`src/rtl/pipeline_fetch_pkg.sv`:
```
// Shared ISA types for the fetch stage: widths, opcodes, fetch FSM states, FIFO entry.
// Pure declarations; no timing or backpressure of its own.
package kl_isa_pkg;

   localparam int PC_W = 8;
   localparam int IR_W = 16;

   typedef enum logic [2:0] {
      OP_NOP  = 3'b000,
      OP_LDR  = 3'b011,
      OP_STR  = 3'b100,
      OP_ALU  = 3'b101,
      OP_MOV  = 3'b110,
      OP_HALT = 3'b111
   } opcode_t;

   typedef enum logic [1:0] {
      ISSUE,
      WAIT_RSP,
      DROP,
      HALT
   } fetch_state_t;

   typedef struct packed {
      logic [IR_W-1:0] ir;
      logic [PC_W-1:0] pc;
   } fetch_entry_t;

   function automatic opcode_t get_opcode(input logic [IR_W-1:0] ir);
      return opcode_t'(ir[IR_W-1 -: 3]);
   endfunction

endpackage

```
`src/rtl/pipeline_fetch_if.sv`:
```
// Fetch-stage bundle: instruction-memory port, decode handshake, redirect and halt status.
// master = fetch stage, slave = memory/decode/redirect side.
interface pipeline_fetch_if;
   import kl_isa_pkg::*;

   logic            imem_req;
   logic [PC_W-1:0] imem_addr;
   logic            imem_valid;
   logic [IR_W-1:0] imem_rdata;
   logic            out_valid;
   logic            out_ready;
   logic [IR_W-1:0] IR_out;
   logic [PC_W-1:0] PC_out;
   logic            redirect_valid;
   logic [PC_W-1:0] redirect_pc;
   logic            halted;

   modport master (
      output imem_req, imem_addr, out_valid, IR_out, PC_out, halted,
      input  imem_valid, imem_rdata, out_ready, redirect_valid, redirect_pc
   );

   modport slave (
      input  imem_req, imem_addr, out_valid, IR_out, PC_out, halted,
      output imem_valid, imem_rdata, out_ready, redirect_valid, redirect_pc
   );

endinterface

```
`src/rtl/pipeline_fetch_fifo.sv`:
```
// Fetch buffer of DEPTH {IR,PC} entries with push/pop/flush and occupancy count.
// Push visible at head one cycle later (no bypass); pop ignored when empty; flush wins over both.
module fetch_fifo
   import kl_isa_pkg::*;
#(
   parameter  int DEPTH = 2,
   localparam int AW    = $clog2(DEPTH)
) (
   input  logic         i_clk,
   input  logic         i_rst_n,
   input  logic         i_push,
   input  fetch_entry_t i_push_dat,
   input  logic         i_pop,
   input  logic         i_flush,
   output fetch_entry_t o_head_dat,
   output logic         o_empty,
   output logic [AW:0]  o_count
);

   fetch_entry_t  r_mem [DEPTH];
   logic [AW-1:0] r_wr_ptr;
   logic [AW-1:0] r_rd_ptr;
   logic [AW:0]   r_count;
   logic          w_pop;

   assign o_empty    = (r_count == '0);
   assign w_pop      = i_pop && !o_empty;
   assign o_head_dat = r_mem[r_rd_ptr];
   assign o_count    = r_count;

   always_ff @(posedge i_clk) begin
      if (!i_rst_n || i_flush) begin
         r_wr_ptr <= '0;
         r_rd_ptr <= '0;
         r_count  <= '0;
      end else begin
         if (i_push) r_wr_ptr <= r_wr_ptr + AW'(1);
         if (w_pop)  r_rd_ptr <= r_rd_ptr + AW'(1);
         case ({i_push, w_pop})
            2'b10:   r_count <= r_count + (AW+1)'(1);
            2'b01:   r_count <= r_count - (AW+1)'(1);
            default: r_count <= r_count;
         endcase
      end
   end

   // Storage carries no reset; only pointers and count define validity.
   always_ff @(posedge i_clk) begin
      if (i_rst_n && !i_flush && i_push) r_mem[r_wr_ptr] <= i_push_dat;
   end

endmodule

```
`src/rtl/pipeline_fetch.sv`:
```
// Instruction fetch: single-outstanding imem reads into a BUF_DEPTH FIFO, redirects; HALT stop when FETCH_HALT_EN.
// Latency: request edge, response edge, entry visible to decode the cycle after (2 cycles with 1-cycle imem).
// Backpressure: head held while out_ready=0; no new request unless FIFO has room for the outstanding word.
module pipeline_fetch
   import kl_isa_pkg::*;
#(
   parameter int              BUF_DEPTH = 2,
   parameter logic [PC_W-1:0] RESET_PC  = 8'h00
) (
   input  logic             i_clk,
   input  logic             i_rst_n,
   pipeline_fetch_if.master bus
);

   localparam int               CNT_W   = $clog2(BUF_DEPTH) + 1;
   localparam logic [CNT_W-1:0] DEPTH_C = CNT_W'(BUF_DEPTH);

   fetch_state_t     r_state;
   fetch_state_t     w_state_nxt;
   logic [PC_W-1:0]  r_pc;
   logic [PC_W-1:0]  r_req_pc;
   logic             w_req;
   logic             w_push;
   logic             w_empty;
   logic [CNT_W-1:0] w_count;
   fetch_entry_t     w_push_dat;
   fetch_entry_t     w_head;

   assign w_req      = i_rst_n && (r_state == ISSUE) && (w_count < DEPTH_C);
   assign w_push_dat = '{ir: bus.imem_rdata, pc: r_req_pc};

   always_comb begin
      w_state_nxt = r_state;
      w_push      = 1'b0;
      case (r_state)
         ISSUE:    if (w_req) w_state_nxt = WAIT_RSP;
         WAIT_RSP: begin
            if (bus.imem_valid) begin
               w_push      = 1'b1;
               w_state_nxt = ISSUE;
            end
         end
         DROP:     if (bus.imem_valid) w_state_nxt = ISSUE;
         default:  w_state_nxt = r_state;
      endcase
`ifdef FETCH_HALT_EN
      if (w_push && (get_opcode(bus.imem_rdata) == OP_HALT)) w_state_nxt = HALT;
`endif
      // A redirect discards any response landing now and turns an in-flight or
      // just-accepted request into a wrong-path fetch whose reply must be eaten.
      if (bus.redirect_valid) begin
         w_push = 1'b0;
         case (r_state)
            WAIT_RSP: w_state_nxt = bus.imem_valid ? ISSUE : DROP;
            DROP:     w_state_nxt = bus.imem_valid ? ISSUE : DROP;
            default:  w_state_nxt = w_req ? DROP : ISSUE;
         endcase
      end
   end

   always_ff @(posedge i_clk) begin
      if (!i_rst_n) begin
         r_state  <= ISSUE;
         r_pc     <= RESET_PC;
         r_req_pc <= RESET_PC;
      end else begin
         r_state <= w_state_nxt;
         if (bus.redirect_valid) r_pc <= bus.redirect_pc;
         else if (w_push)        r_pc <= r_pc + PC_W'(1);
         if (w_req) r_req_pc <= r_pc;
      end
   end

   fetch_fifo #(.DEPTH(BUF_DEPTH)) u_fifo (
      .i_clk      (i_clk),
      .i_rst_n    (i_rst_n),
      .i_push     (w_push),
      .i_push_dat (w_push_dat),
      .i_pop      (bus.out_ready),
      .i_flush    (bus.redirect_valid),
      .o_head_dat (w_head),
      .o_empty    (w_empty),
      .o_count    (w_count)
   );

   assign bus.imem_req  = w_req;
   assign bus.imem_addr = r_pc;
   assign bus.out_valid = !w_empty;
   assign bus.IR_out    = w_empty ? '0 : w_head.ir;
   assign bus.PC_out    = w_empty ? '0 : w_head.pc;

`ifdef FETCH_HALT_EN
   assign bus.halted = (r_state == HALT);
`else
   assign bus.halted = 1'b0;
`endif

endmodule
```
`src/flat_wrapper.sv`:
```
// flat-port wrapper written by rule: the top's interface ports become plain ports
module pipeline_fetch_flat import kl_isa_pkg::*;
#(
   parameter int              BUF_DEPTH = 2,
   parameter logic [PC_W-1:0] RESET_PC  = 8'h00
)
  (i_clk, i_rst_n, bus_imem_req, bus_imem_addr, bus_out_valid, bus_IR_out, bus_PC_out, bus_halted, bus_imem_valid, bus_imem_rdata, bus_out_ready, bus_redirect_valid, bus_redirect_pc);
  pipeline_fetch_if bus_i ();
  input  logic i_clk;
  input  logic i_rst_n;
  output wire logic [$bits(bus_i.imem_req)-1:0] bus_imem_req;
  output wire logic [$bits(bus_i.imem_addr)-1:0] bus_imem_addr;
  output wire logic [$bits(bus_i.out_valid)-1:0] bus_out_valid;
  output wire logic [$bits(bus_i.IR_out)-1:0] bus_IR_out;
  output wire logic [$bits(bus_i.PC_out)-1:0] bus_PC_out;
  output wire logic [$bits(bus_i.halted)-1:0] bus_halted;
  input wire logic [$bits(bus_i.imem_valid)-1:0] bus_imem_valid;
  input wire logic [$bits(bus_i.imem_rdata)-1:0] bus_imem_rdata;
  input wire logic [$bits(bus_i.out_ready)-1:0] bus_out_ready;
  input wire logic [$bits(bus_i.redirect_valid)-1:0] bus_redirect_valid;
  input wire logic [$bits(bus_i.redirect_pc)-1:0] bus_redirect_pc;
  assign bus_imem_req = bus_i.imem_req;
  assign bus_imem_addr = bus_i.imem_addr;
  assign bus_out_valid = bus_i.out_valid;
  assign bus_IR_out = bus_i.IR_out;
  assign bus_PC_out = bus_i.PC_out;
  assign bus_halted = bus_i.halted;
  assign bus_i.imem_valid = bus_imem_valid;
  assign bus_i.imem_rdata = bus_imem_rdata;
  assign bus_i.out_ready = bus_out_ready;
  assign bus_i.redirect_valid = bus_redirect_valid;
  assign bus_i.redirect_pc = bus_redirect_pc;
  pipeline_fetch #(.BUF_DEPTH(BUF_DEPTH), .RESET_PC(RESET_PC)) u_core (.i_clk(i_clk), .i_rst_n(i_rst_n), .bus(bus_i));
endmodule
```
`config.mk`:
```
export PLATFORM = asap7
export DESIGN_NAME = pipeline_fetch_flat
export DESIGN_NICKNAME = d
export VERILOG_FILES = /design/src/rtl/pipeline_fetch_pkg.sv /design/src/rtl/pipeline_fetch_if.sv /design/src/rtl/pipeline_fetch_fifo.sv /design/src/rtl/pipeline_fetch.sv /design/src/flat_wrapper.sv
export SDC_FILE = /design/constraint.sdc
export NUM_CORES = 1
export LEC_CHECK = 0
export BUFFER_PORTS_ARGS = -buffer_cell BUFx2_ASAP7_75t_R
export CELL_PAD_IN_SITES_DETAIL_PLACEMENT = 0
export CELL_PAD_IN_SITES_GLOBAL_PLACEMENT = 1
export CORE_MARGIN = 1.2
export CORE_UTILIZATION = 48
export CORNER = TC
export DETAILED_ROUTE_END_ITERATION = 8
export PLACE_DENSITY_LB_ADDON = 0.1
export SLEW_MARGIN = 20
export SYNTH_ARGS = -nofsm -noshare
export SYNTH_HDL_FRONTEND = slang
export SYNTH_SLANG_ARGS = --single-unit
```
`constraint.sdc`:
```
# times in ps, capacitances in fF
create_clock -name i_clk -period 400 [get_ports i_clk]
set_input_delay 80 -clock i_clk [delete_from_list [all_inputs] [get_ports i_clk]]
set_output_delay 80 -clock i_clk [all_outputs]
set_load 5 [all_outputs]
```
`asap7_excerpts/config.mk`:
```
# Some lines of asap7/config.mk
# A value set with ?= is a default, which the design's own settings replace.
export DONT_USE_CELLS          = *x1p*_ASAP7* *xp*_ASAP7*
export DONT_USE_CELLS          += SDF* ICG*
export IO_PLACER_H             ?= M4
export IO_PLACER_V             ?= M5
export MIN_ROUTING_LAYER       ?= M2
export MIN_CLK_ROUTING_LAYER   ?= M4
export MAX_ROUTING_LAYER       ?= M7
```
`asap7_excerpts/tech.lef`:
```
# Some lines of asap7/lef/asap7_tech_1x_201209.lef
LAYER M1
  TYPE ROUTING ;
  DIRECTION VERTICAL ;
  PITCH 0.036 ;
  WIDTH 0.018 ;
END M1
LAYER M2
  TYPE ROUTING ;
  DIRECTION HORIZONTAL ;
  WIDTH 0.018 ;
  PITCH 0.045 0.036 ;
END M2
LAYER M3
  TYPE ROUTING ;
  DIRECTION VERTICAL ;
  PITCH 0.036 ;
  WIDTH 0.018 ;
END M3
LAYER M4
  TYPE ROUTING ;
  DIRECTION HORIZONTAL ;
  PITCH 0.048 ;
  WIDTH 0.024 ;
END M4
LAYER M5
  TYPE ROUTING ;
  DIRECTION VERTICAL ;
  PITCH 0.048 ;
  WIDTH 0.024 ;
END M5
LAYER M6
  TYPE ROUTING ;
  DIRECTION HORIZONTAL ;
  PITCH 0.064 ;
  WIDTH 0.032 ;
END M6
LAYER M7
  TYPE ROUTING ;
  DIRECTION VERTICAL ;
  PITCH 0.064 ;
  WIDTH 0.032 ;
  TYPE ROUTING ;
  DIRECTION VERTICAL ;
END M7
# Some lines of asap7/lef/asap7sc7p5t_28_R_1x_220121a.lef
SITE asap7sc7p5t
  CLASS CORE ;
  SIZE 0.054 BY 0.270 ;
END asap7sc7p5t
```
`asap7_excerpts/setRC.tcl`:
```
# Some lines of asap7/setRC.tcl
# Resistance in kohm and capacitance in fF, per um of wire. Final timing uses extracted values instead.
set_layer_rc -layer M2 -resistance 4.62311E-02 -capacitance 1.84542E-01
set_layer_rc -layer M3 -resistance 3.63251E-02 -capacitance 1.53955E-01
set_layer_rc -layer M4 -resistance 2.03083E-02 -capacitance 1.89434E-01
set_layer_rc -layer M5 -resistance 1.93005E-02 -capacitance 1.71593E-01
set_layer_rc -layer M6 -resistance 1.18619E-02 -capacitance 1.76146E-01
set_layer_rc -layer M7 -resistance 1.25311E-02 -capacitance 1.47030E-01
set_wire_rc -signal -resistance 3.23151E-02 -capacitance 1.73323E-01
set_wire_rc -clock -resistance 5.13971E-02 -capacitance 1.44549E-01
```
`asap7_excerpts/cells.lib`:
```
/* Excerpt of the cell library that the flow read, with its values unchanged. It holds, for a
   selection of cell families, the type with the most total area after synthesis (run 1). Some cells
   of the worst setup path after layout (run 1) are included. Delay tables are given for some arcs
   of that path. Where several tables fit an arc's edges, the slowest sets its delay; tables that
   set no delay on this path are left out. The other tables are samples, cut to their first index
   points. Units and nominal conditions, the same in each file, are given once. Everything else is
   left out. */
/* asap7/lib/NLDM/asap7sc7p5t_INVBUF_RVT_TT_nldm_220122.lib.gz */
library (asap7sc7p5t_INVBUF_RVT_TT_nldm_211120) {
  delay_model : table_lookup;
  capacitive_load_unit (1,ff);
  leakage_power_unit : "1pW";
  time_unit : "1ps";
  voltage_unit : "1V";
  input_threshold_pct_fall : 50;
  input_threshold_pct_rise : 50;
  nom_temperature : 25;
  nom_voltage : 0.7;
  output_threshold_pct_fall : 50;
  output_threshold_pct_rise : 50;
  slew_lower_threshold_pct_fall : 10;
  slew_lower_threshold_pct_rise : 10;
  slew_upper_threshold_pct_fall : 90;
  slew_upper_threshold_pct_rise : 90;
  operating_conditions (PVT_0P7V_25C) {
    process : 1;
    temperature : 25;
    voltage : 0.7;
  }
  lu_table_template (delay_template_7x7_x1) {
    variable_1 : input_net_transition;
    variable_2 : total_output_net_capacitance;
  }
  cell (BUFx2_ASAP7_75t_R) {
    area : 0.0729;
    pin (Y) {
      direction : output;
      function : "A";
      timing () {
        related_pin : "A";
        timing_sense : positive_unate;
        timing_type : combinational;
        cell_fall (delay_template_7x7_x1) {
          index_1 ("5, 10, 20, 40, 80, 160, 320");
          index_2 ("1.44, 2.88, 5.76, 11.52, 23.04, 46.08, 92.16");
          values ( \
            "18.469, 21.5177, 26.7805, 36.4587, 55.2937, 92.8053, 167.651", \
            "20.1543, 23.2247, 28.4881, 38.1668, 57.0363, 94.5265, 169.396", \
            "23.8343, 26.8191, 32.0155, 41.7962, 60.6564, 98.2173, 173.081", \
            "30.2713, 33.4216, 38.7057, 48.4234, 67.1997, 104.667, 179.54", \
            "39.1506, 42.5447, 48.1008, 57.9234, 76.8625, 114.324, 189.127", \
            "51.4428, 55.2048, 61.1634, 71.2342, 90.1515, 127.804, 202.553", \
            "67.8243, 72.1925, 78.8022, 89.4095, 108.375, 145.638, 220.33" \
          );
        }
      }
    }
    pin (A) {
      direction : input;
      capacitance : 0.534279;
      rise_capacitance : 0.534279;
      fall_capacitance : 0.53423;
    }
  }
}
/* asap7/lib/NLDM/asap7sc7p5t_OA_RVT_TT_nldm_211120.lib.gz */
library (asap7sc7p5t_OA_RVT_TT_nldm_211120) {
  lu_table_template (delay_template_7x7_x1) {
    variable_1 : input_net_transition;
    variable_2 : total_output_net_capacitance;
  }
  cell (OA211x2_ASAP7_75t_R) {
    area : 0.11664;
    leakage_power () {
      value : 158.446;
    }
    pin (Y) {
      direction : output;
      function : "(A1 * B * C) + (A2 * B * C)";
      timing () {
        related_pin : "B";
        timing_sense : positive_unate;
        timing_type : combinational;
        when : "(A1 * A2 * C)";
        cell_fall (delay_template_7x7_x1) {
          index_1 ("5, 10, 20, 40, 80, 160, 320");
          index_2 ("1.44, 2.88, 5.76, 11.52, 23.04, 46.08, 92.16");
          values ( \
            "35.09, 39.0991, 45.5272, 56.2338, 75.6081, 113.393, 188.486", \
            "36.8354, 40.8781, 47.2683, 57.9714, 77.4708, 115.231, 190.341", \
            "40.1358, 44.159, 50.5925, 61.3056, 80.8182, 118.601, 193.693", \
            "47.7278, 51.6978, 58.1822, 68.9126, 88.4301, 126.244, 201.343", \
            "61.6576, 65.7377, 72.195, 82.9658, 102.491, 140.269, 215.308", \
            "82.877, 87.5061, 94.5731, 105.796, 125.486, 163.275, 238.28", \
            "113.474, 118.779, 126.622, 138.773, 158.961, 196.839, 271.905" \
          );
        }
      }
    }
    pin (A1) {
      direction : input;
      capacitance : 0.488092;
      rise_capacitance : 0.483123;
      fall_capacitance : 0.488092;
    }
    pin (A2) {
      direction : input;
      capacitance : 0.516908;
      rise_capacitance : 0.516651;
      fall_capacitance : 0.516908;
    }
    pin (B) {
      direction : input;
      capacitance : 0.393812;
      rise_capacitance : 0.393812;
      fall_capacitance : 0.387549;
    }
    pin (C) {
      direction : input;
      capacitance : 0.404454;
      rise_capacitance : 0.404454;
      fall_capacitance : 0.395856;
    }
  }
}
/* asap7/lib/NLDM/asap7sc7p5t_SEQ_RVT_TT_nldm_220123.lib */
library (asap7sc7p5t_SEQ_RVT_TT_nldm_220123) {
  power_lut_template (passive_power_template_7x1) {
    variable_1 : input_transition_time;
  }
  cell (DFFHQNx1_ASAP7_75t_R) {
    area : 0.2916;
    leakage_power () {
      value : 229.737;
    }
    pin (QN) {
      direction : output;
      function : "IQN";
    }
    pin (CLK) {
      direction : input;
      capacitance : 0.474736;
      rise_capacitance : 0.474467;
      fall_capacitance : 0.474736;
      internal_power () {
        when : "(!D * !QN)";
        fall_power (passive_power_template_7x1) {
          index_1 ("5, 10, 20");
          values ( \
            "0.573837, 0.570405, 0.564506" \
          );
        }
      }
    }
    pin (D) {
      direction : input;
      capacitance : 0.558822;
      rise_capacitance : 0.558822;
      fall_capacitance : 0.555706;
    }
    ff (IQN,IQNN) {
      clocked_on : "CLK";
      next_state : "!D";
    }
  }
}
/* asap7/lib/NLDM/asap7sc7p5t_SIMPLE_RVT_TT_nldm_211120.lib.gz */
library (asap7sc7p5t_SIMPLE_RVT_TT_nldm_211120) {
  power_lut_template (power_template_7x7_x1) {
    variable_1 : input_transition_time;
    variable_2 : total_output_net_capacitance;
  }
  cell (NAND2x1_ASAP7_75t_R) {
    area : 0.08748;
    leakage_power () {
      value : 91.2355;
    }
    pin (Y) {
      direction : output;
      function : "(!A) + (!B)";
      internal_power () {
        related_pin : "B";
        rise_power (power_template_7x7_x1) {
          index_1 ("5, 10, 20");
          index_2 ("0.72, 1.44, 2.88");
          values ( \
            "0.193895, 0.201608, 0.207855", \
            "0.186267, 0.19231, 0.1993", \
            "0.178721, 0.183319, 0.190284" \
          );
        }
      }
    }
    pin (A) {
      direction : input;
      capacitance : 0.990183;
      rise_capacitance : 0.990183;
      fall_capacitance : 0.953971;
    }
    pin (B) {
      direction : input;
      capacitance : 0.990331;
      rise_capacitance : 0.988843;
      fall_capacitance : 0.990331;
    }
  }
}
```
Word level (Yosys, flattened, before mapping)
Memories as Yosys holds them, arrays and structs flattened. A register that Yosys moved wholly into a read port is not among the register bits.
Index checks and enable logic that the tools add are counted.
- memories: 1
- memory bits (writable): 48
- register bits after elaboration: 22
- input bits: 29
- multiplexer cells: 19
- equal/unequal tests: 6
- add/sub/neg operators: 5
- reductions and logical operators: 16
- magnitude comparators: 1
- memory list (memory ; words ; bits a word ; rd ports ; clocked after memory_dff ; wr ports ; RTL line ; source):
    u_core.u_fifo.r_mem ; 2 ; 24 ; 1 ; 1 ; 1 ; pipeline_fetch_fifo.sv:20 ; fetch_entry_t r_mem [DEPTH];
- operator list (kind ; count):
    $mux W8 ; 3
    $mux W16 ; 1
    $mux W2 ; 6
    $add A8 B1 Y8 const B ; 1
    $pmux W2 S2 ; 2
    $mux W1 ; 7
    $logic_and A1 B1 Y1 ; 5
    $eq A2 B1 Y1 const B ; 2
    $eq A2 B2 Y1 const B ; 2
    $logic_not A2 Y1 ; 2
    $reduce_bool A2 Y1 ; 2
    $logic_not A1 Y1 ; 3
    $ne A3 B1 Y1 const B ; 1
    $ne A3 B2 Y1 const B ; 1
    $reduce_and A3 Y1 ; 1
    $reduce_bool A3 Y1 ; 1
    $add A1 B1 Y1 const B ; 2
    $add A2 B1 Y2 const B ; 1
    $lt A2 B2 Y1 const B ; 1
    $reduce_or A2 Y1 ; 1
    $sub A2 B1 Y2 const B ; 1
    $logic_or A1 B1 Y1 ; 1

Longest topological paths before layout
Gate-level depths: netlist (run 1).
- depth after elaboration: 6
- mapped depth: 6

By module
Synthesis (run 1) repeated with hierarchy kept, for this count alone.
- cell total of the unflattened synthesis: 413
- area total of the unflattened synthesis: 51.234 µm²
- modules (own cells, without submodules) (module ; times used ; sequential area each (µm²) ; area an instance (µm²) ; cells each):
    fetch_fifo ; 1 ; 15.455 ; 33.928 ; 260
    pipeline_fetch ; 1 ; 5.249 ; 17.306 ; 153

Worst setup path after synthesis (run 1)
OpenSTA, ideal clock, no wires.
- kind: reg-to-output
- start: register u_core.u_fifo.r_count[1] (netlist: u_core.u_fifo.o_count[1])
- end: output port bus_imem_req
- path slack: 118.9 ps
- data arrival time: 201.1 ps
- stages on the path, launching flop included: 6
- required time: 320.0 ps
- cell sequence: DFFHQNx1 > BUFx2 > AND3x1 > BUFx2 > BUFx2 > AND2x2
- cells in the longest elaborated chain, start to end: 2
- RTL lines (element ; RTL line ; source):
    start, declared ; pipeline_fetch_fifo.sv:23 ; logic [AW:0] r_count;
    start signal, assigned ; pipeline_fetch_fifo.sv:40 ; 2'b10: r_count <= r_count + (AW+1)'(1);
    start signal, assigned ; pipeline_fetch_fifo.sv:41 ; 2'b01: r_count <= r_count - (AW+1)'(1);
    start signal, assigned ; pipeline_fetch_fifo.sv:42 ; default: r_count <= r_count;
    $lt A2 B2 Y1 ; pipeline_fetch.sv:29 ; assign w_req = i_rst_n && (r_state == ISSUE) && (w_count < DEPTH_C);
    $logic_and A1 B1 Y1 ; pipeline_fetch.sv:29 ;
    end, declared ; flat_wrapper.sv:11 ; output wire logic [$bits(bus_i.imem_req)-1:0] bus_imem_req;
No other way between the ends.

Worst setup path after layout (run 1)
- start: register u_core.u_fifo.r_count[1] (netlist: u_core.u_fifo.o_count[1])
- end: output port bus_IR_out[11]
- cells in the longest elaborated chain, start to end: 2
- RTL lines (element ; RTL line ; source):
    $logic_not A2 Y1 ; pipeline_fetch_fifo.sv:26 ; assign o_empty = (r_count == '0);
    $mux W16 ; pipeline_fetch.sv:89 ; assign bus.IR_out = w_empty ? '0 : w_head.ir;
    end, declared ; flat_wrapper.sv:14 ; output wire logic [$bits(bus_i.IR_out)-1:0] bus_IR_out;
No other way between the ends.

Cells and area after synthesis (run 1), for the excerpt's cell types
- instances and area (library cell ; count ; total area (µm²)):
    DFFHQNx1 ; 71 ; 20.704
    NAND2x1 ; 61 ; 5.336
    OA211x2 ; 35 ; 4.082
    BUFx2 ; 18 ; 1.312
    types not in the excerpt (23) ; 188 ; 16.140
    all cells ; 373 ; 47.575

Cell delays on the worst setup path of the routed design (run 1)
Extracted parasitics: loads include the wires, and delays are computed at the effective capacitance, not at the whole load.
- kind: reg-to-output
- clock arrival at the launching flip-flop: 64.6 ps
- arc by arc (library cell ; timing arc ; edge in and out ; wire delay to the input (ps) ; slew at the input (ps) ; fanout ; load capacitance (fF) ; arc delay (ps)):
    DFFHQNx1 ; CLK->QN ; rise->rise ; 0.0 ; 38.0 ; 8 ; 6.89 ; 87.1
    NAND2x2 ; B->Y ; rise->fall ; 0.7 ; 72.6 ; 27 ; 16.51 ; 46.9
    OA211x2 ; B->Y ; fall->fall ; 6.8 ; 74.4 ; 1 ; 0.82 ; 57.9
    BUFx2 ; A->Y ; fall->fall ; 0.1 ; 14.4 ; 1 ; 5.17 ; 28.7
- data arrival time: 293.2 ps
- required time: 320.0 ps
- path slack: 26.8 ps

==> results.yml, run 1 <==
setup_path:
  setup.worst_path.class: "flop to primary output"
  crit_path_end_kind: "primary output"
  r2r_cells: 5
  required_ps: 320
  start_kind: "flop"
  r2r_slack_ps: 108
  arrival_ps: 293
  crit_fanout: 27
yosys:
  synth.net_count: 402
  ys_ff_latch: 71
  syn_inst: 373
  synth.avg_cell_area_um2: 0.128
  yosysUniqueCellTypes: 27
  yosys_warnings: 1
  syn_area_um2: 47.6
  ys_seq_area_share_pct: 43.5
placement:
  place_congestion: 0.515
  place_ws_ps: 71.2
  port_buffers: 62
  hpwl_um: 577
clock_tree:
  cts_tree: "done"
  htreeDepth: 3
  ctsHoldBuffers: 0
  cts.clk_slew.worst_paths_ps: 38
  clockBufferDepth: 2
  cts_root_buf: "BUFx2"
  clock-sinks: 71
  insertion_delay_ps: 65
  cts_buffers: 9
global_route:
  grt_overflow_total: 0
  grt_pass1_wl_um: 1370
  grt_max_degree: 49
  grt_pass1_vias: 3022
  grt_util_all_layers_pct: 6.91
floorplan:
  die_area_um2: 153
  rows: 36
  die_h_um: 12.4
  core_um2: 96.1
  die_w_um: 12.4
  ios: 64
  initial_utilization_pct: 49.5
sta:
  maxSlewHeadroom_pct: 70.2
  slew_violations: 0
  post-route-period-util_pct: 93.3
  fin_worst_skew_ps: 6.77
  hold_viol: 0
  max_clock_freq_mhz: 2680
  setup_tns_ps: 0
  rsz0062_at_grt: "no"
  post-route-min-period_ps: 373
  finalSetupViolations: 0
  timing.final.ws_setup_ps: 26.8
  tightest_slew_ps: 95.5
route:
  vias: 3198
  drc_errors: 0
  wl_um: 823
  vias_per_cell: 6.33
  dr.pass1.iters: 2
  dr.first_iter.drc_count: 109
  routedWlPerCell_um: 1.63
  ant_nets: 0
layout:
  syn_to_final_growth_pct: 14.2
  drive_above_1_share_pct: 40.4
  fin_util_pct: 56.6
  most-common-layout-cells: "BUFx2, DFFHQNx1, NAND2x1"
  fill_cells: 525
  nNetsFinal: 457
  n_antenna_cell: 0
  final_common_cell: "BUFx2"
status:
  outcome: "finished, final reports clean"
pwr:
  ir_drop_v: 0.00289
  power.density_nw_per_um2: 9040
  p_leak_nw: 50.6
flow_run:
  cap_violations: 0
worst_hold_path:
  worstHoldPathType: "input port to flop"
  hold_depth: 2
-- critical path, stage by stage (launching register included) --
cell,delay (ps)
DFFHQNx1,87
NAND2x2,47
OA211x2,58
BUFx2,29
-- state kept, by name (all words and copies together), names as in the netlist, named ones only --
signal                  flops
u_core.bus.imem_addr        8
u_core.r_req_pc             8
u_core.u_fifo.r_rd_ptr      1
u_core.u_fifo.o_count       2
u_core.u_fifo.r_mem        48
u_core.r_state              2
u_core.u_fifo.r_wr_ptr      1
-- where the power goes --
part / internal, mW / switching, mW / total (mW)
Sequential: 0.258 / 0.0259 / 0.284
Combinational: 0.0495 / 0.0367 / 0.0862
Clock: 0.0447 / 0.0760 / 0.121
-- cell families (layout without fill, tap and decap cells) --
group	count (synthesis)	after routing	share of synthesized area [%]
AOI/OAI and AO/OA	106	106	24.3
other	1	1	0.0919
xor gates and xnor gates	2	2	0.674
and+or+nand+nor	122	122	22.7
DFF	71	71	43.5
buffers and inverters	71	131	8.73
-- stage by stage --
step	cells	hold slack [ps]	instance area [um2]	power, mW
after floorplan	373	53.5	47.6	0.367
after global placement	486	54.6	52.6	0.379
after detailed placement	486	55.2	52.6	0.380
after CTS	502	25.3	54.1	0.494
after global routing	505	20.6	54.3	0.508
final	505	28.5	54.3	0.491
-- layer usage --
metal | GRT usage, % | wire [um] | vias to the layer above
M7 | 0 | 0 | -
M2 | 15.9 | 360 | 1666
M1 | - | - | 1346
M6 | 0 | 0 | 0
M4 | 2.34 | 59 | 43
M3 | 12.6 | 361 | 143
M5 | 3.21 | 42 | 0
-- final timing paths --
path / startpoint / end
setup reg to reg: u_core.r_state[0]$_SDFFE_PN0P_ / u_core.u_fifo.r_mem[0][21]$_DFFE_PP_
setup / recovery: u_core.u_fifo.o_count[1]$_SDFFE_PP0P_ / bus_IR_out[11]
hold reg to reg: u_core.u_fifo.r_mem[0][6]$_DFFE_PP_ / u_core.u_fifo.r_mem[0][6]$_DFFE_PP_
hold / removal: bus_redirect_pc[4] / u_core.bus.imem_addr[4]$_SDFFE_PN0P_
-- final cells by class --
class	instances	area, um2	share of cell area [%]
Multi-Input combinational cell	230	22.7	41.8
Sequential cell	71	20.7	38.1
Timing Repair Buffer	70	5.39	9.93
Tap cell	72	2.10	3.86
Inverter	45	1.97	3.62
Clock buffer	12	1.05	1.93
Clock inverter	4	0.335	0.617
Tie cell	1	0.0437	0.0805
-- timing repair --
action | CTS | global route
setup endpoints to repair | 24 | 3
pin swaps | 0 | 0
resized for setup | 1 | 0
setup buffers | 0 | 3
-- cells in the mapped netlist, drive strengths merged --
cell | count | area [um2]
OA211 | 35 | 4.08
NAND2 | 61 | 5.34
OR4 | 3 | 0.321
AO32 | 4 | 0.467
AOI21 | 9 | 1.05
XNOR2 | 1 | 0.160
OR5 | 1 | 0.117
OR3 | 9 | 0.787
INV | 45 | 1.97
NOR2 | 19 | 1.66
AND3 | 8 | 0.700
BUF | 26 | 2.19
AO21 | 20 | 1.75
OAI21 | 5 | 0.583
TIELO | 1 | 0.0437
XOR2 | 1 | 0.160
AND5 | 1 | 0.117
AND2 | 17 | 1.49
AO221 | 4 | 0.598
AOI211 | 1 | 0.175
OR2 | 3 | 0.262
DFFHQN | 71 | 20.7
OA21 | 28 | 2.86
(Power assumes the default switching activity.)
==> inputs of run 2 (changes only) <==
--- a/config.mk
+++ b/config.mk
@@ -8,7 +8,7 @@
 export BUFFER_PORTS_ARGS = -buffer_cell BUFx2_ASAP7_75t_R
 export CELL_PAD_IN_SITES_DETAIL_PLACEMENT = 0
 export CELL_PAD_IN_SITES_GLOBAL_PLACEMENT = 1
-export CORE_MARGIN = 1.2
+export CORE_MARGIN = 2.5
 export CORE_UTILIZATION = 48
 export CORNER = TC
 export DETAILED_ROUTE_END_ITERATION = 8
==> run 2 against run 1 <==
Critical path depth did not move. Wire length is 8.7% higher. Count of clock-buffer cells in the layout up 3. Total power up 3.1%. Sequential power barely moved. Flip-flop and latch count unchanged. Clock skew is 0.37 ps lower. Utilization fell by 0.076 points. Global-route usage shrank 2.1 points. Die area grew 47%. Non-clock buffer count down 4.
==> results.yml, run 2 (same netlist as run 1, synthesis figures left out) <==
layout:
  n_antenna_cell: 0
  fin_area_um2: 54.3
  largest_register_ffs: 48
  syn_to_final_growth_pct: 14.1
  drive_above_1_share_pct: 39.9
  regMostFlops: "u_core.u_fifo.r_mem"
  final_common_cell: "BUFx2"
  fin_util_pct: 56.5
  most-common-layout-cells: "BUFx2, DFFHQNx1, NAND2x1"
  nNetsFinal: 453
route:
  drc_errors: 0
  dr.first_iter.drc_count: 79
  ant_nets: 0
  vias: 3193
  wl_um: 895
  routedWlPerCell_um: 1.79
  dr.pass1.iters: 4
  vias_per_cell: 6.37
sta:
  post-route-period-util_pct: 92.8
  finalSetupViolations: 0
  timing.final.ws_setup_ps: 28.7
  rsz0062_at_grt: "no"
  maxSlewHeadroom_pct: 68.2
  tightest_slew_ps: 102
  fin_worst_skew_ps: 6.40
  max_clock_freq_mhz: 2690
  post-route-min-period_ps: 371
  setup_tns_ps: 0
  slew_violations: 0
  hold_viol: 0
clock_tree:
  insertion_delay_ps: 64
  clockBufferDepth: 2
  cts_buffers: 9
  cts_tree: "done"
  cts.clk_slew.worst_paths_ps: 36
  cts_root_buf: "BUFx2"
  htreeDepth: 3
  cts_setup_buffers: 0
  ctsHoldBuffers: 0
  cts_resized: 1
  clock-sinks: 71
floorplan:
  die_h_um: 15.0
  initial_utilization_pct: 49.5
  ios: 64
  rows: 36
  die_area_um2: 224
  die_w_um: 15.0
  core_um2: 96.1
setup_path:
  crit_path_end_kind: "primary output"
  setup.worst_path.class: "flop to primary output"
  required_ps: 320
  crit_fanout: 27
  start_kind: "flop"
  arrival_ps: 291
global_route:
  grt_max_degree: 49
  use_m2_pct: 11.2
  grt_util_all_layers_pct: 4.82
  grt_pass1_wl_um: 1420
  top_usage_layer: "M2"
  m3_usage_pct: 7.80
  grt_pass1_vias: 2905
  use_m4_pct: 2.48
  grt_overflow_total: 0
placement:
  hpwl_um: 647
  place_congestion: 0.511
  place_ws_ps: 75.6
  port_buffers: 62
  dpl_cell_area_um2: 52.6
pwr:
  power.total_uw: 506
  ir_drop_v: 0.00294
  p_leak_nw: 50.3
  power.density_nw_per_um2: 9330
flow_run:
  cap_violations: 0
worst_hold_path:
  worstHoldPathType: "input port to flop"
status:
  outcome: "finished, final reports clean"
run 2: cell types whose count changed in the layout (fill, tap and decap cells not counted):
cell / change
BUFx3: -4
BUFx10: +3
INVx3: -2
INVx6: -1
BUFx2: +1
BUFx6f: -1
run 2: critical path: stages (launching register included):
cell and delay, ps:
DFFHQNx1 84, NAND2x2 45, OA211x2 59, BUFx2 29
run 2: area by class of cell:
class | count | area (um2)
clock inverters | 1 | 0.0729
flip-flops and latches | 71 | 20.7
clock buffers | 15 | 1.53
inverters | 45 | 1.97
tie cells | 1 | 0.0437
well taps | 72 | 2.10
repair buffers | 66 | 5.10
fillers | 543 | 41.8
multi-input cells | 230 | 22.7
run 2: final timing paths:
kind | to | startpoint | cells past startpoint | slack, ps
max reg2reg | u_core.u_fifo.r_mem[0][5]$_DFFE_PP_ | u_core.r_state[0]$_SDFFE_PN0P_ | 5 | 110
max | bus_PC_out[4] | u_core.u_fifo.o_count[1]$_SDFFE_PP0P_ | 3 | 29
min | u_core.bus.imem_addr[4]$_SDFFE_PN0P_ | bus_redirect_pc[4] | 2 | 30
min reg2reg | u_core.u_fifo.r_mem[0][4]$_DFFE_PP_ | u_core.u_fifo.r_mem[0][4]$_DFFE_PP_ | 1 | 53
run 2: per-stage QoR:
stage               hold slack (ps)  std cells
finish                         29.7        501
global route                   22.1        501
CTS                            27.0        501
detailed placement             55.2        485
global placement               54.8        485
floorplan                      53.5        373
run 2: layer usage:
layer  up-vias  part of all wire [%]  routed length [um]
M1        1338                     -                   -
M2        1675                    45                 405
M3         133                    41                 363
M4          47                   7.9                  71
M5           0                   6.0                  54
M6           0                     0                   0
M7           -                     0                   0
run 2: power breakdown:
part	switching, mW	leakage, nW	internal, mW
logic	0.0373	32.7	0.0494
registers	0.0260	15.8	0.258
clock network	0.0710	1.88	0.0640
total	0.134	50.3	0.372
==> inputs of run 3 (changes only) <==
--- a/config.mk
+++ b/config.mk
@@ -13,6 +13,7 @@
 export CORNER = TC
 export DETAILED_ROUTE_END_ITERATION = 8
 export PLACE_DENSITY_LB_ADDON = 0.1
+export RECOVER_POWER = 100
 export SLEW_MARGIN = 20
 export SYNTH_ARGS = -nofsm -noshare
 export SYNTH_HDL_FRONTEND = slang
==> run 3 against run 2 <==
Critical path depth unchanged. Global-route usage unchanged. First-iteration DRC count increased by 6.3%. Total power about the same. Worst hold slack got worse by 0.47 ps. Wire length decreased by 0.11%. Die area unchanged.
==> results.yml, run 3 (same netlist as run 1, synthesis figures left out) <==
sta:
  maxSlewHeadroom_pct: 31.3
  post-route-period-util_pct: 92.8
  fin_worst_skew_ps: 6.82
  finalSetupViolations: 0
  post-route-min-period_ps: 371
  max_clock_freq_mhz: 2690
  slew_violations: 0
  setup_tns_ps: 0
  tightest_slew_ps: 220
  hold_viol: 0
  fin_hold_ws_ps: 29.2
  rsz0062_at_grt: "no"
global_route:
  grt_overflow_total: 0
  grt_max_degree: 49
  grt_pass1_wl_um: 1420
  grt_util_all_layers_pct: 4.82
  grt_pass1_vias: 2905
floorplan:
  ios: 64
  rows: 36
  initial_utilization_pct: 49.5
  die_h_um: 15.0
  die_w_um: 15.0
  die_area_um2: 224
  core_um2: 96.1
pwr:
  power.total_uw: 506
  p_leak_nw: 49.5
  power.density_nw_per_um2: 9360
  ir_drop_v: 0.00294
layout:
  most-common-layout-cells: "BUFx2, DFFHQNx1, NAND2x1"
  fin_area_um2: 54.0
  nNetsFinal: 453
  fill_cells: 547
  largest_register_ffs: 48
  n_antenna_cell: 0
  regMostFlops: "u_core.u_fifo.r_mem"
  final_common_cell: "BUFx2"
  syn_to_final_growth_pct: 13.6
  fin_util_pct: 56.3
  drive_above_1_share_pct: 39.6
placement:
  hpwl_um: 647
  port_buffers: 62
  dpl_cell_area_um2: 52.6
  place_congestion: 0.511
setup_path:
  worst_path_max_delay_cell: "DFFHQNx1"
  r2r_slack_ps: 59
  crit_chain: "NAND2x2, OA211x2, BUFx2"
  start_kind: "flop"
  setup.worst_path.class: "flop to primary output"
  arrival_ps: 291
  crit_path_end_kind: "primary output"
  crit_fanout: 27
  max_stage_delay_ps: 84
  path_buf_inv: 1
  crit_family: "flip-flops"
  required_ps: 320
route:
  dr.first_iter.drc_count: 84
  wl_um: 894
  ant_nets: 0
  routedWlPerCell_um: 1.78
  vias_per_cell: 6.40
  vias: 3206
  drc_errors: 0
  dr.pass1.iters: 4
worst_hold_path:
  worstHoldPathType: "input port to flop"
clock_tree:
  clock-sinks: 71
  cts_resized: 1
  cts.clk_slew.worst_paths_ps: 37
  htreeDepth: 3
  insertion_delay_ps: 64
  cts_root_buf: "BUFx2"
  ctsHoldBuffers: 0
  cts_setup_buffers: 0
  cts_buffers: 9
  clockBufferDepth: 2
  cts_tree: "done"
flow_run:
  cap_violations: 0
status:
  outcome: "finished, final reports clean"
## run 3: cell types whose count changed in the layout (fill, tap and decap cells not counted)
cell / before / now
OR4x2: 1 / 0
BUFx2: 73 / 76
BUFx3: 1 / 0
OR4x1: 2 / 3
BUFx6f: 2 / 1
BUFx10: 4 / 3
## run 3: power by group
group	total [mW]	internal, mW	switching, mW
clock network	0.135	0.0640	0.0710
logic	0.0864	0.0491	0.0373
registers	0.284	0.258	0.0259
total	0.506	0.371	0.134
## run 3: worst paths after layout
check                                                      startpoint  cells past startpoint                              endpoint
worst max-delay path            u_core.u_fifo.o_count[1]$_SDFFE_PP0P_                      3                         bus_PC_out[4]
worst min-delay path                               bus_redirect_pc[4]                      2  u_core.bus.imem_addr[4]$_SDFFE_PN0P_
worst max register to register         u_core.r_state[0]$_SDFFE_PN0P_                      5   u_core.u_fifo.r_mem[0][5]$_DFFE_PP_
worst min register to register    u_core.u_fifo.r_mem[0][6]$_DFFE_PP_                      1   u_core.u_fifo.r_mem[0][6]$_DFFE_PP_
## run 3: metal layers
layer  up-vias  track usage (%)  routed length [um]
M5           0             2.38                  54
M6           0                0                   0
M1        1338                -                   -
M7           -                0                   0
M2        1687             11.2                 402
M3         134             7.80                 364
M4          47             2.48                  72
## run 3: worst reg2reg max path: stages, from the launching register on
cell and delay [ps]:
DFFHQNx1 77, INVx1 41, AND5x1 69, BUFx2 86, AND2x2 52, AOI21x1 9
## run 3: area by class of cell
| class | count | area (um2) | area share, % |
|---|---|---|---|
| timing repair buffer | 66 | 4.88 | 9.04 |
| sequential | 71 | 20.7 | 38.3 |
| inverter | 45 | 1.97 | 3.64 |
| clock buffer | 15 | 1.53 | 2.83 |
| clock inverter | 1 | 0.0729 | 0.135 |
| tie | 1 | 0.0437 | 0.0809 |
| tap | 72 | 2.10 | 3.89 |
| multi-input combinational | 230 | 22.7 | 42.0 |
## run 3: per-stage QoR
stage	setup WS, ps	cells
after CTS	32.1	501
after floorplan	119	373
after global placement	80.5	485
after detailed placement	75.6	485
after global routing	11.7	501
final	28.8	501
